[src/rtl/fetch_sequencer.sv]
// fetch_sequencer: sequenced instruction fetch with PC ownership, one outstanding request,
// single-entry decode output register and branch redirect/squash.  Rev 1.0
`default_nettype none

module fetch_sequencer #(
  parameter int              XLEN     = 32,
  parameter logic [XLEN-1:0] RESET_PC = 32'h0000_0000,
  parameter int              CNT_W    = 16
) (
  input  logic             clock,
  input  logic             reset,
  input  logic             branch,
  input  logic [XLEN-1:0]  target_PC,
  output logic             imem_req_valid,
  output logic [XLEN-1:0]  imem_req_addr,
  input  logic             imem_req_ready,
  input  logic             imem_resp_valid,
  input  logic [XLEN-1:0]  imem_resp_data,
  output logic             inst_valid,
  output logic [XLEN-1:0]  inst_data,
  output logic [XLEN-1:0]  inst_PC,
  input  logic             inst_ready,
  output logic [XLEN-1:0]  PC,
  output logic [CNT_W-1:0] squash_count
);

  typedef enum logic [1:0] {
    S_IDLE = 2'd0,
    S_REQ  = 2'd1,
    S_WAIT = 2'd2,
    S_FULL = 2'd3
  } state_t;

  state_t           state_q, state_d;
  logic [XLEN-1:0]  pc_q, pc_d;
  logic [XLEN-1:0]  req_pc_q, req_pc_d;
  logic             inst_valid_q, inst_valid_d;
  logic [XLEN-1:0]  inst_data_q, inst_data_d;
  logic [XLEN-1:0]  inst_pc_q, inst_pc_d;
  logic             squash_q, squash_d;
  logic [CNT_W-1:0] squash_cnt_q, squash_cnt_d;

  logic             req_hs;
  logic             resp_hit;
  logic [CNT_W-1:0] squash_cnt_inc;
  logic [1:0]       unused_target_lsb;

  assign unused_target_lsb = target_PC[1:0];

  assign req_hs   = (state_q == S_REQ) && imem_req_ready;
  assign resp_hit = (state_q == S_WAIT) && imem_resp_valid;
  assign squash_cnt_inc = (&squash_cnt_q) ? squash_cnt_q : squash_cnt_q + 1'b1;

  always_ff @(posedge clock or posedge reset) begin
    if (reset) begin
      state_q      <= S_IDLE;
      pc_q         <= RESET_PC;
      req_pc_q     <= '0;
      inst_valid_q <= 1'b0;
      inst_data_q  <= '0;
      inst_pc_q    <= '0;
      squash_q     <= 1'b0;
      squash_cnt_q <= '0;
    end else begin
      state_q      <= state_d;
      pc_q         <= pc_d;
      req_pc_q     <= req_pc_d;
      inst_valid_q <= inst_valid_d;
      inst_data_q  <= inst_data_d;
      inst_pc_q    <= inst_pc_d;
      squash_q     <= squash_d;
      squash_cnt_q <= squash_cnt_d;
    end
  end

  always_comb begin
    state_d      = state_q;
    pc_d         = pc_q;
    req_pc_d     = req_pc_q;
    inst_valid_d = inst_valid_q;
    inst_data_d  = inst_data_q;
    inst_pc_d    = inst_pc_q;
    squash_d     = squash_q;
    squash_cnt_d = squash_cnt_q;

    case (state_q)
      S_IDLE: state_d = S_REQ;
      S_REQ: begin
        if (req_hs) begin
          req_pc_d = pc_q;
          pc_d     = pc_q + XLEN'(4);
          state_d  = S_WAIT;
        end
      end
      S_WAIT: begin
        if (resp_hit) begin
          if (squash_q) begin
            squash_d     = 1'b0;
            squash_cnt_d = squash_cnt_inc;
            state_d      = S_REQ;
          end else begin
            inst_data_d  = imem_resp_data;
            inst_pc_d    = req_pc_q;
            inst_valid_d = 1'b1;
            state_d      = S_FULL;
          end
        end
      end
      S_FULL: begin
        if (inst_valid_q && inst_ready) begin
          inst_valid_d = 1'b0;
          state_d      = S_REQ;
        end
      end
      default: state_d = S_IDLE;
    endcase

    // Redirect overrides everything above, including a same-cycle handshake or response.
    if (branch) begin
      pc_d         = {target_PC[XLEN-1:2], 2'b00};
      inst_valid_d = 1'b0;
      case (state_q)
        S_REQ: begin
          if (req_hs) squash_d = 1'b1;
        end
        S_WAIT: begin
          if (resp_hit) begin
            inst_data_d  = inst_data_q;
            inst_pc_d    = inst_pc_q;
            squash_d     = 1'b0;
            squash_cnt_d = squash_cnt_inc;
            state_d      = S_REQ;
          end else begin
            squash_d = 1'b1;
          end
        end
        S_FULL: begin
          inst_data_d = inst_data_q;
          inst_pc_d   = inst_pc_q;
          state_d     = S_REQ;
        end
        default: ;
      endcase
    end
  end

  assign imem_req_valid = (state_q == S_REQ);
  assign imem_req_addr  = pc_q;
  assign PC             = pc_q;
  assign inst_valid     = inst_valid_q;
  assign inst_data      = inst_data_q;
  assign inst_PC        = inst_pc_q;
  assign squash_count   = squash_cnt_q;

endmodule

`default_nettype wire

[config.mk]
export PLATFORM = ihp-sg13g2
export DESIGN_NAME = fetch_sequencer
export DESIGN_NICKNAME = d
export VERILOG_FILES = /design/src/rtl/fetch_sequencer.sv
export SDC_FILE = /design/constraint.sdc
export NUM_CORES = 1
export LEC_CHECK = 0
export BUFFER_PORTS_ARGS = -buffer_cell sg13g2_buf_2
export CAP_MARGIN = 5
export CORE_ASPECT_RATIO = 0.9
export CORE_UTILIZATION = 25
export CTS_CLUSTER_SIZE = 8
export DETAILED_ROUTE_END_ITERATION = 10
export SLEW_MARGIN = 20
export SYNTH_ARGS = -nofsm -noshare
export SYNTH_HDL_FRONTEND = slang
export SYNTH_SLANG_ARGS = --single-unit
[constraint.sdc]
create_clock -name clock -period 7.62 [get_ports clock]
set_clock_uncertainty 0.15 [all_clocks]
set_input_delay 0.762 -clock clock [delete_from_list [all_inputs] [get_ports clock]]
set_output_delay 0.762 -clock clock [all_outputs]
set_load 0.01 [all_outputs]
==> results of run 1 <==
[state kept, by name (all words and copies together) (netlist names)]
| name | cells |
|---|---|
| PC | 30 |
| inst_PC | 30 |
| inst_data | 32 |
| inst_valid | 1 |
| req_pc_q | 30 |
| squash_count | 16 |
| squash_q | 1 |
| state_q | 2 |
[cell families (layout without fill, tap and decap cells)]
logic type | count (synthesis) | after routing | share of synthesized area [%]
simple gates | 152 | 152 | 12.27
flops | 142 | 142 | 60.95
mux | 88 | 88 | 13.99
buf+inv | 75 | 332 | 4.785
compound gates | 52 | 52 | 4.245
xor+xnor | 29 | 29 | 3.688
other cells | 1 | 6 | 0.06359
[synth_stat cells, types with 5 or more instances]
library cell / count
or4_1: 5
nor3_1: 6
nand4_1: 17
dfrbpq_1: 142
a21oi_1: 9
and2_1: 7
buf_1: 55
o21ai_1: 39
nand3_1: 19
nor2b_1: 10
nor2_1: 14
nand2_1: 55
inv_1: 14
mux2_1: 88
xor2_1: 19
and4_1: 5
xnor2_1: 10
[per-layer routing]
metal / GRT usage [%] / vias to the layer above
Metal5: 0 / -
Metal4: 0 / 0
Metal1: - / 2453
Metal2: 13.56 / 2123
Metal3: 9.177 / 41
[worst register-to-register path: stages, from the launching register on]
cell and delay, ns:
dfrbpq_1 0.25, nand3b_1 0.27, nor2b_1 0.44, buf_1 0.28, buf_1 0.28, buf_1 0.29
mux2_1 0.21
[through the flow]
| step | cells | worst slack (ns) | hold WS [ns] | power [mW] | instance area [sq um] |
|---|---|---|---|---|---|
| final | 801 | 5.160 | 0.1361 | 2.696 | 14790 |
| after global routing | 801 | 4.929 | 0.1523 | 2.809 | 14790 |
| after CTS | 801 | 5.093 | 0.1361 | 2.722 | 14790 |
| after detailed placement | 738 | 4.702 | 0.1293 | 1.813 | 13210 |
| after global placement | 738 | 4.805 | 0.1239 | 1.806 | 13210 |
| after floorplan | 544 | 4.078 | 0.1126 | 1.621 | 11450 |
[layout make-up]
cell class	count	area [sq um]	share of cell area, %
Sequential cell	142	6956	47.05
Clock inverter	14	76.20	0.5154
Tie cell	6	43.55	0.2945
Inverter	14	76.20	0.5154
Multi-Input combinational cell	321	3903	26.40
Clock buffer	49	1504	10.17
Timing Repair Buffer	255	2226	15.06
[report_power, final]
part | internal, mW | switching, mW
Sequential | 1.31 | 0.0914
Combinational | 0.216 | 0.178
Clock | 0.627 | 0.273
[worst max path at each step]
stage	start	endpoint	slack [ns]
2_1_floorplan	reset	PC[10]	4.08
3_3_place_gp	imem_resp_valid	inst_PC[10]	4.81
3_5_place_dp	imem_resp_valid	inst_PC[10]	4.70
4_1_cts	imem_resp_valid	inst_PC[5]	5.09
5_1_grt	imem_resp_valid	inst_PC[9]	4.93
6_report	imem_resp_valid	inst_PC[10]	5.16
==> flow_summary.yaml, run 1 <==
worst_setup_path:
  cp_num_buf_inv: 4
  r2r_slack_ns: 5.33
  endpoint_kind: "flip-flop"
  cp_data_required_time_ns: 7.72
  crit_fanout: 8
  start_kind: "input pin"
  path_class: "input pin to flip-flop"
  crit_top_cell: "buf_1"
  crit_path_top_delay_cell: "nor2b_1"
  path_depth: 7
  slowest_delay_ns: 0.44
  critical-path-top-delay-family: "buffers and inverters"
  rr_worst_depth: 6
  critical_path.cell_chain: "buf_2 -> nand3b_1 -> nor2b_1 -> buf_1 -> buf_1 -> buf_1 -> mux2_1"
  regToRegEndpoint: "inst_PC[10]"
  worstPathArrival_ns: 2.56
  r2r_start: "state_q[1]"
synthesis:
  ys_warn_count: 1
  synth_area_per_cell_sq_um: 21.17
  synthFlopType: "dfrbpq_1"
  synth_cell_types: 31
  synth_cells: 539
  ys_top_cells_by_area: "dfrbpq_1 61%, mux2_1 14%, buf_1 3.5%"
  syn_area_sq_um: 11410
  synth_seq_cells: 142
  ys_seq_area_share_pct: 60.95
  synth_top_area_cell: "dfrbpq_1"
  yosysTopAreaCellShare_pct: 60.95
clock_network:
  cts_hold_buf: 0
  tritoncts: "done"
  cts_max_path_buffers: 3
  post_cts_resized: 0
  clk_latency_ns: 0.37
  cts_sinks: 142
  root_buffer: "buf_8"
  path_clk_slew_ns: 0.02
  htreeDepth: 5
  cts_setup_buffers: 0
  cts_buffers: 49
hold_path:
  hp-start: "req_pc_q[30]"
  hold_path_class: "flip-flop to flip-flop"
  hold_end: "req_pc_q[30]"
  hold_path_depth: 2
grt:
  grt_max_degree: 17
  grt_pass1_vias: 4987
  track_usage_pct: 5.576
  grt_pass1_wl_mm: 38.93
  grt-ovfl-total: 0
  antenna_found_initial: 0
final_layout:
  final_common_cell: "buf_2"
  nets: 859
  fin_util_pct: 32.85
  drive_gt1_share_pct: 32.58
  num_antenna_cells: 0
  layout_common_cells: "207 x buf_2, 142 x dfrbpq_1, 88 x mux2_1, 55 x nand2_1, 48 x buf_1"
  areaGrowthSynthToFinish_pct: 29.55
  fillCellCount: 2895
timing:
  fmax_ghz: 0.4065
  setup_violations: 0
  fanout_violations: 1
  layout_min_cycle_time_ns: 2.460
  final_hold_viol_count: 0
  rsz0062_at_grt: "no"
  relSlewSlack_pct: 79.77
  min_period_over_period_pct: 32.29
  maxSlewViolCount: 0
  worstMarginPinSlew_ns: 0.5073
  fin_tns_setup_ns: 0
floorplanning:
  die_y_um: 237.7
  num_rows: 53
  die_area_sq_um: 61850
  taps: 0
  initial_utilization_pct: 25.36
  ioPinCount: 216
  core-area_sq_um: 45000
  die_w_um: 260.2
pwr:
  p_per_area_nw_per_um2: 182.3
  p_leak_nw: 1989
  ir_worst_vdd_uv: 2016
placement:
  gp_congestion: 0.5325
  port_buffers: 207
  hpwl_mm: 20.71
route:
  vias_per_cell: 5.764
  wl_metal2_mm: 14.05
  top_layer: "Metal4"
  metal4WireLength_um: 237
  drtAntennaViolNets: 0
  drcViolationCount: 0
  drtIter0Drc: 189
  routed_wl_mm: 26.32
  dr_total_vias: 4617
  first_pass_iters: 4
  metal3WireLength_mm: 12.03
  wl_per_cell_um: 32.85
status:
  violations: "fanout limit"
  status: "complete, but fails checks"
flow_run:
  drv_cap: 0
Power figures use the tool's default switching activity.
==> run 2, diff against run 1 <==
==> constraint.sdc (replaced) <==
create_clock -name clock -period 2.54 [get_ports clock]
set_clock_uncertainty 0.15 [all_clocks]
set_input_delay 0.254 -clock clock [delete_from_list [all_inputs] [get_ports clock]]
set_output_delay 0.254 -clock clock [all_outputs]
set_load 0.01 [all_outputs]
==> run 2 against run 1 <==
The flow still finishes with violations (fanout limit). Non-clock buffer count increased by 68. Hold slack worse by 0.11 ns. Die area unchanged. Clock power grew to 3.0 times the previous value. Critical path depth down 1. Power rose to 3.0 times the previous value. Sequential share of layout area fell by 3.3 points. Largest power group unchanged.
==> flow_summary.yaml, run 2 (synthesized netlist as in run 1, its figures left out) <==
status:
  status: "complete, but fails checks"
  violations: "fanout limit"
final_layout:
  areaGrowthSynthToFinish_pct: 39.27
  num_antenna_cells: 0
  layout_common_cells: "212 x buf_2, 142 x dfrbpq_1, 88 x mux2_1, 64 x dlygate4sd3_1, 55 x nand2_1"
  drive_gt1_share_pct: 30.96
  multiInputGateArea_sq_um: 3903
  largest_reg_flops: 32
  final_common_cell: "buf_2"
  nets: 927
  fillCellCount: 2811
  register_area_sq_um: 6956
timing:
  final_hold_viol_count: 0
  min_period_over_period_pct: 79.12
  maxSlewViolCount: 0
  worstMarginPinSlew_ns: 0.4316
  rsz0062_at_grt: "no"
  fmax_ghz: 0.4976
  setup_violations: 0
  fin_ws_ns: 0.5304
  holdWs_ns: 0.02801
  relSlewSlack_pct: 82.79
  fanout_violations: 1
  layout_min_cycle_time_ns: 2.010
  fin_tns_setup_ns: 0
route:
  drtIter0Drc: 178
  vias_per_cell: 5.633
  first_pass_iters: 4
  wl_per_cell_um: 32.08
  wl_metal2_mm: 15.60
  metal4WireLength_um: 426
  routed_wl_mm: 27.88
  dr_total_vias: 4895
  metal3WireLength_mm: 11.85
  drtAntennaViolNets: 0
  drcViolationCount: 0
placement:
  hpwl_mm: 21.10
  gp_congestion: 0.5284
  port_buffers: 207
  pre_cts_slack_ns: 0.5157
pwr:
  ir_worst_vdd_uv: 4253
  p_total_mw: 8.168
  p_per_area_nw_per_um2: 513.9
  p_leak_nw: 1948
clock_network:
  root_buffer: "buf_8"
  clk_latency_ns: 0.37
  path_clk_slew_ns: 0.02
  cts_sinks: 142
  cts_buffers: 49
  tritoncts: "done"
  cts_max_path_buffers: 3
  htreeDepth: 5
  post_cts_resized: 0
worst_setup_path:
  rr_worst_depth: 6
  path_depth: 6
  path_class: "flip-flop to flip-flop"
  worstPathArrival_ns: 2.11
  cp_num_buf_inv: 1
  r2r_start: "PC[7]"
  cp_data_required_time_ns: 2.64
  crit_fanout: 7
  endpoint_kind: "flip-flop"
  critical_path.cell_chain: "nand4_1 -> nor3_2 -> nand4_1 -> buf_1 -> or4_1 -> nand3_1"
  slowest_delay_ns: 0.36
  crit_top_cell: "nand4_1"
  startpoint: "PC[7]"
  regToRegEndpoint: "PC[31]"
  crit_path_end: "PC[31]"
  r2r_slack_ns: 0.53
  start_kind: "flip-flop"
  critical-path-top-delay-family: "simple AND/OR/NAND/NOR gates"
  crit_path_top_delay_cell: "nand4_1"
grt:
  grt_pass1_wl_mm: 41.33
  grt_max_degree: 17
  grt_pass1_vias: 5327
  antenna_found_initial: 0
  track_usage_pct: 5.941
  grt-ovfl-total: 0
flow_run:
  drv_cap: 0
floorplanning:
  die_w_um: 260.2
  initial_utilization_pct: 25.36
  taps: 0
  num_rows: 53
  ioPinCount: 216
  die_area_sq_um: 61850
  core-area_sq_um: 45000
  die_y_um: 237.7
hold_path:
  hold_path_class: "input pin to asynchronous set/reset pin"
## run 2: cell count changes in the layout (fill, tap and decap cells not counted), sizes merged
cell / change
buf: +4
dlygate4sd3: +64
## run 2: metrics by stage
step	utilization (%)	instances	instance area, sq um
after floorplan	-	544	11450
after global placement	29.48	742	13270
after detailed placement	29.48	742	13270
after CTS	35.32	869	15890
after global routing	35.32	869	15890
final	35.32	869	15890
## run 2: worst min-delay path by stage
stage / start / to / slack [ns] / depth (start not counted)
finish: reset / inst_data[25] / 0.03 / 2
global route: reset / inst_data[19] / 0.005 / 2
CTS: reset / inst_data[19] / 0.01 / 2
detailed placement: req_pc_q[18] / req_pc_q[18] / 0.13 / 2
global placement: req_pc_q[12] / req_pc_q[12] / 0.12 / 2
floorplan: req_pc_q[12] / req_pc_q[12] / 0.11 / 2
## run 2: final cells by class
type                            count  area share [%]
Tie cell                            6          0.2740
Multi-Input combinational cell    321           24.55
Sequential cell                   142           43.77
Clock inverter                     14          0.4795
Timing Repair Buffer              323           20.97
Inverter                           14          0.4909
Clock buffer                       49           9.464
## run 2: repair_timing
action | CTS | global route
setup endpoints to repair | 0 | 0
hold buffers | 64 | 0
setup buffers | 0 | 0
endpoints found under the hold margin | 66 | 0
## run 2: power by group
group | switching, mW | internal, mW | total, mW
Clock | 0.812 | 1.88 | 2.70
Sequential | 0.278 | 3.93 | 4.21
Combinational | 0.562 | 0.705 | 1.27
## run 2: per-layer routing
layer | part of all wire [%] | GRT usage [%] | up-vias
Metal2 | 56 | 15.40 | 2271
Metal5 | 0 | 0 | -
Metal4 | 1.5 | 0 | 0
Metal3 | 43 | 9.030 | 37
Metal1 | - | - | 2587
==> run 3, diff against run 2 <==
--- a/config.mk
+++ b/config.mk
@@ -5,6 +5,7 @@
 export SDC_FILE = /design/constraint.sdc
 export NUM_CORES = 1
 export LEC_CHECK = 0
+export ABC_AREA = 1
 export BUFFER_PORTS_ARGS = -buffer_cell sg13g2_buf_2
 export CAP_MARGIN = 5
 export CORE_ASPECT_RATIO = 0.9
==> constraint.sdc (replaced) <==
create_clock -name clock -period 2 [get_ports clock]
set_clock_uncertainty 0.15 [all_clocks]
set_input_delay 0.2 -clock clock [delete_from_list [all_inputs] [get_ports clock]]
set_output_delay 0.2 -clock clock [all_outputs]
set_load 0.01 [all_outputs]
==> run 3 against run 2 <==
The run ends with fanout limit, setup timing unresolved. Sequential share of layout area shrank 0.84 points. Area after synthesis shrank 1.1%. Flip-flop and latch count is the same. Register-to-register slack lost 0.84 ns. Clock power grew 27%. Setup slack lost 0.84 ns. Combinational power grew 47%. Largest cell class unchanged.
==> flow_summary.yaml, run 3 <==
grt:
  grt_max_degree: 17
  grt-ovfl-total: 0
  track_usage_pct: 5.886
  grt_pass1_vias: 5625
  antenna_found_initial: 0
  grt_pass1_wl_mm: 40.99
worst_setup_path:
  crit_top_cell: "nor3_2"
  crit_fanout: 6
  crit_path_top_delay_cell: "dfrbpq_1"
  start_kind: "flip-flop"
  endpoint_kind: "flip-flop"
  critical_path.cell_chain: "nand3_1 -> nor3_2 -> nand4_1 -> buf_2 -> nor3_2 -> nand4_1 -> buf_2 -> nor3_2 -> nand4_1 -> nor3_2 -> nand4_1 -> nor3_2 -> buf_8 -> buf_1 -> nand2_2 -> nand2_1 -> nand3_1 -> nand2_1"
  r2r_slack_ns: -0.31
  path_class: "flip-flop to flip-flop"
  cp_data_required_time_ns: 2.09
  worstPathArrival_ns: 2.41
  slowest_delay_ns: 0.18
timing:
  fmax_ghz: 0.4321
  relSlewSlack_pct: 83.62
  rsz0062_at_grt: "yes"
  final_hold_viol_count: 0
  worstMarginPinSlew_ns: 0.4107
  holdWs_ns: 0.04567
  min_period_over_period_pct: 115.7
  layout_min_cycle_time_ns: 2.314
  setup_violations: 9
  fin_ws_ns: -0.3142
  maxSlewViolCount: 0
  fanout_violations: 1
synthesis:
  ys_top_cells_by_area: "dfrbpq_1 62%, mux2_1 9.0%, o21ai_1 5.0%"
  synthFlopType: "dfrbpq_1"
  synth_area_per_cell_sq_um: 19.10
  synth_seq_cells: 142
  synthTopCellsByCount: "142 x dfrbpq_1, 76 x nand2_1, 62 x o21ai_1, 59 x buf_1, 56 x mux2_1"
  synth_cells: 591
  ys_warn_count: 1
  syn_area_sq_um: 11290
  yosysTopAreaCellShare_pct: 61.64
  synth_top_area_cell: "dfrbpq_1"
  synth.most_common_cell: "dfrbpq_1"
  ys_seq_area_share_pct: 61.64
  synth_cell_types: 24
route:
  vias_per_cell: 5.422
  drcViolationCount: 0
  drtIter0Drc: 185
  first_pass_iters: 4
  metal3WireLength_mm: 13.07
  wl_metal2_mm: 14.64
  dr_total_vias: 5276
  metal4WireLength_um: 243
  drtAntennaViolNets: 0
  wl_per_cell_um: 28.73
  routed_wl_mm: 27.96
floorplanning:
  ioPinCount: 216
  core-area_sq_um: 43970
  taps: 0
  initial_utilization_pct: 25.67
  die_y_um: 236.6
  die_w_um: 259.0
  num_rows: 52
  die_area_sq_um: 61270
final_layout:
  nets: 1031
  num_antenna_cells: 0
  final_common_cell: "buf_2"
  largest_reg_flops: 32
  drive_gt1_share_pct: 29.91
  layout_common_cells: "212 x buf_2, 141 x dfrbpq_1, 100 x buf_1, 70 x nand2_1, 64 x dlygate4sd3_1"
  areaGrowthSynthToFinish_pct: 43.61
flow_run:
  drv_cap: 0
pwr:
  p_leak_nw: 1865
  p_total_mw: 10.67
  p_per_area_nw_per_um2: 658.3
  ir_worst_vdd_uv: 7480
clock_network:
  cts_sinks: 142
  path_clk_slew_ns: 0.03
  cts_max_path_buffers: 3
  clk_latency_ns: 0.37
  htreeDepth: 5
  tritoncts: "done"
  root_buffer: "buf_8"
  cts_buffers: 49
status:
  status: "complete, but fails checks"
  violations: "fanout limit, setup timing"
hold_path:
  hold_path_class: "input pin to flip-flop"
placement:
  gp_congestion: 0.5656
  hpwl_mm: 21.03
  port_buffers: 207
run 3: cell types whose count changed in the layout (fill, tap and decap cells not counted), sizes merged, moves of 17 or more:
cell | before | now
mux2 | 88 | 56
inv | 28 | 67
buf | 308 | 362
a22oi | 1 | 29
nand2 | 55 | 76
o21ai | 39 | 62
xor2 | 19 | 2
run 3: cells by family after synthesis:
kind of cell / share of synthesized area [%]
buffers and inverters: 6.961
and+or+nand+nor: 11.11
AOI/OAI and AO/OA: 9.298
other: 0.06430
DFF: 61.64
muxes: 9.003
xor gates and xnor gates: 1.929
run 3: critical path: cells and delay by family (launching register included):
family                 cells  cell delay [ns]
flip-flops                 1             0.18
AND/OR/NAND/NOR           14             1.46
buffers and inverters      4             0.41
run 3: through the flow:
stage	std cells	cell area [sq um]	TNS, ns	util, %	setup WS [ns]
global route	973	16210	-4.344	36.87	-0.5501
detailed placement	828	13430	-1.587	30.55	-0.2710
floorplan	596	11390	-5.212	-	-0.6887
global placement	828	13430	-1.110	30.55	-0.2128
CTS	959	16090	-1.449	36.59	-0.2754
finish	973	16210	-1.786	36.87	-0.3142
run 3: layout make-up:
cell class | count | area, sq um
multi-input cells | 332 | 3609
fillers | 2730 | 27760
tie cells | 6 | 43.55
repair buffers | 377 | 3718
inverters | 53 | 301.2
clock inverters | 14 | 76.20
flip-flops and latches | 142 | 6958
clock buffers | 49 | 1504
run 3: where the power goes:
part	total, mW	switching [mW]	internal, mW
logic	1.87	0.966	0.904
registers	5.37	0.346	5.03
clock network	3.43	1.04	2.39
total	10.7	2.35	8.32
run 3: routing by layer:
| layer | global-route usage [%] | up-vias | share of wire [%] |
|---|---|---|---|
| Metal1 | - | 2827 | - |
| Metal2 | 13.70 | 2389 | 52 |
| Metal3 | 10.15 | 60 | 47 |
| Metal4 | 0 | 0 | 0.87 |
| Metal5 | 0 | - | 0 |
run 3: worst paths after layout:
kind,endpoint,depth (start not counted),startpoint
worst min-delay path,req_pc_q[2],4,imem_req_ready
worst min register to register,inst_PC[27],2,inst_PC[27]
worst max-delay path,PC[29],18,PC[4]
min in group asynchronous,PC[2],3,reset
max in group asynchronous,PC[11],4,reset
worst max register to register,PC[29],18,PC[4]
run 3: timing repair:
| item | 4_1_cts | 5_1_grt |
|---|---|---|
| pin swaps | 1 | 10 |
| hold buffers | 64 | 0 |
| hold endpoints to repair | 69 | 0 |
| setup buffers | 5 | 15 |
| setup endpoints to repair | 11 | 17 |
| gates resized for setup | 0 | 7 |
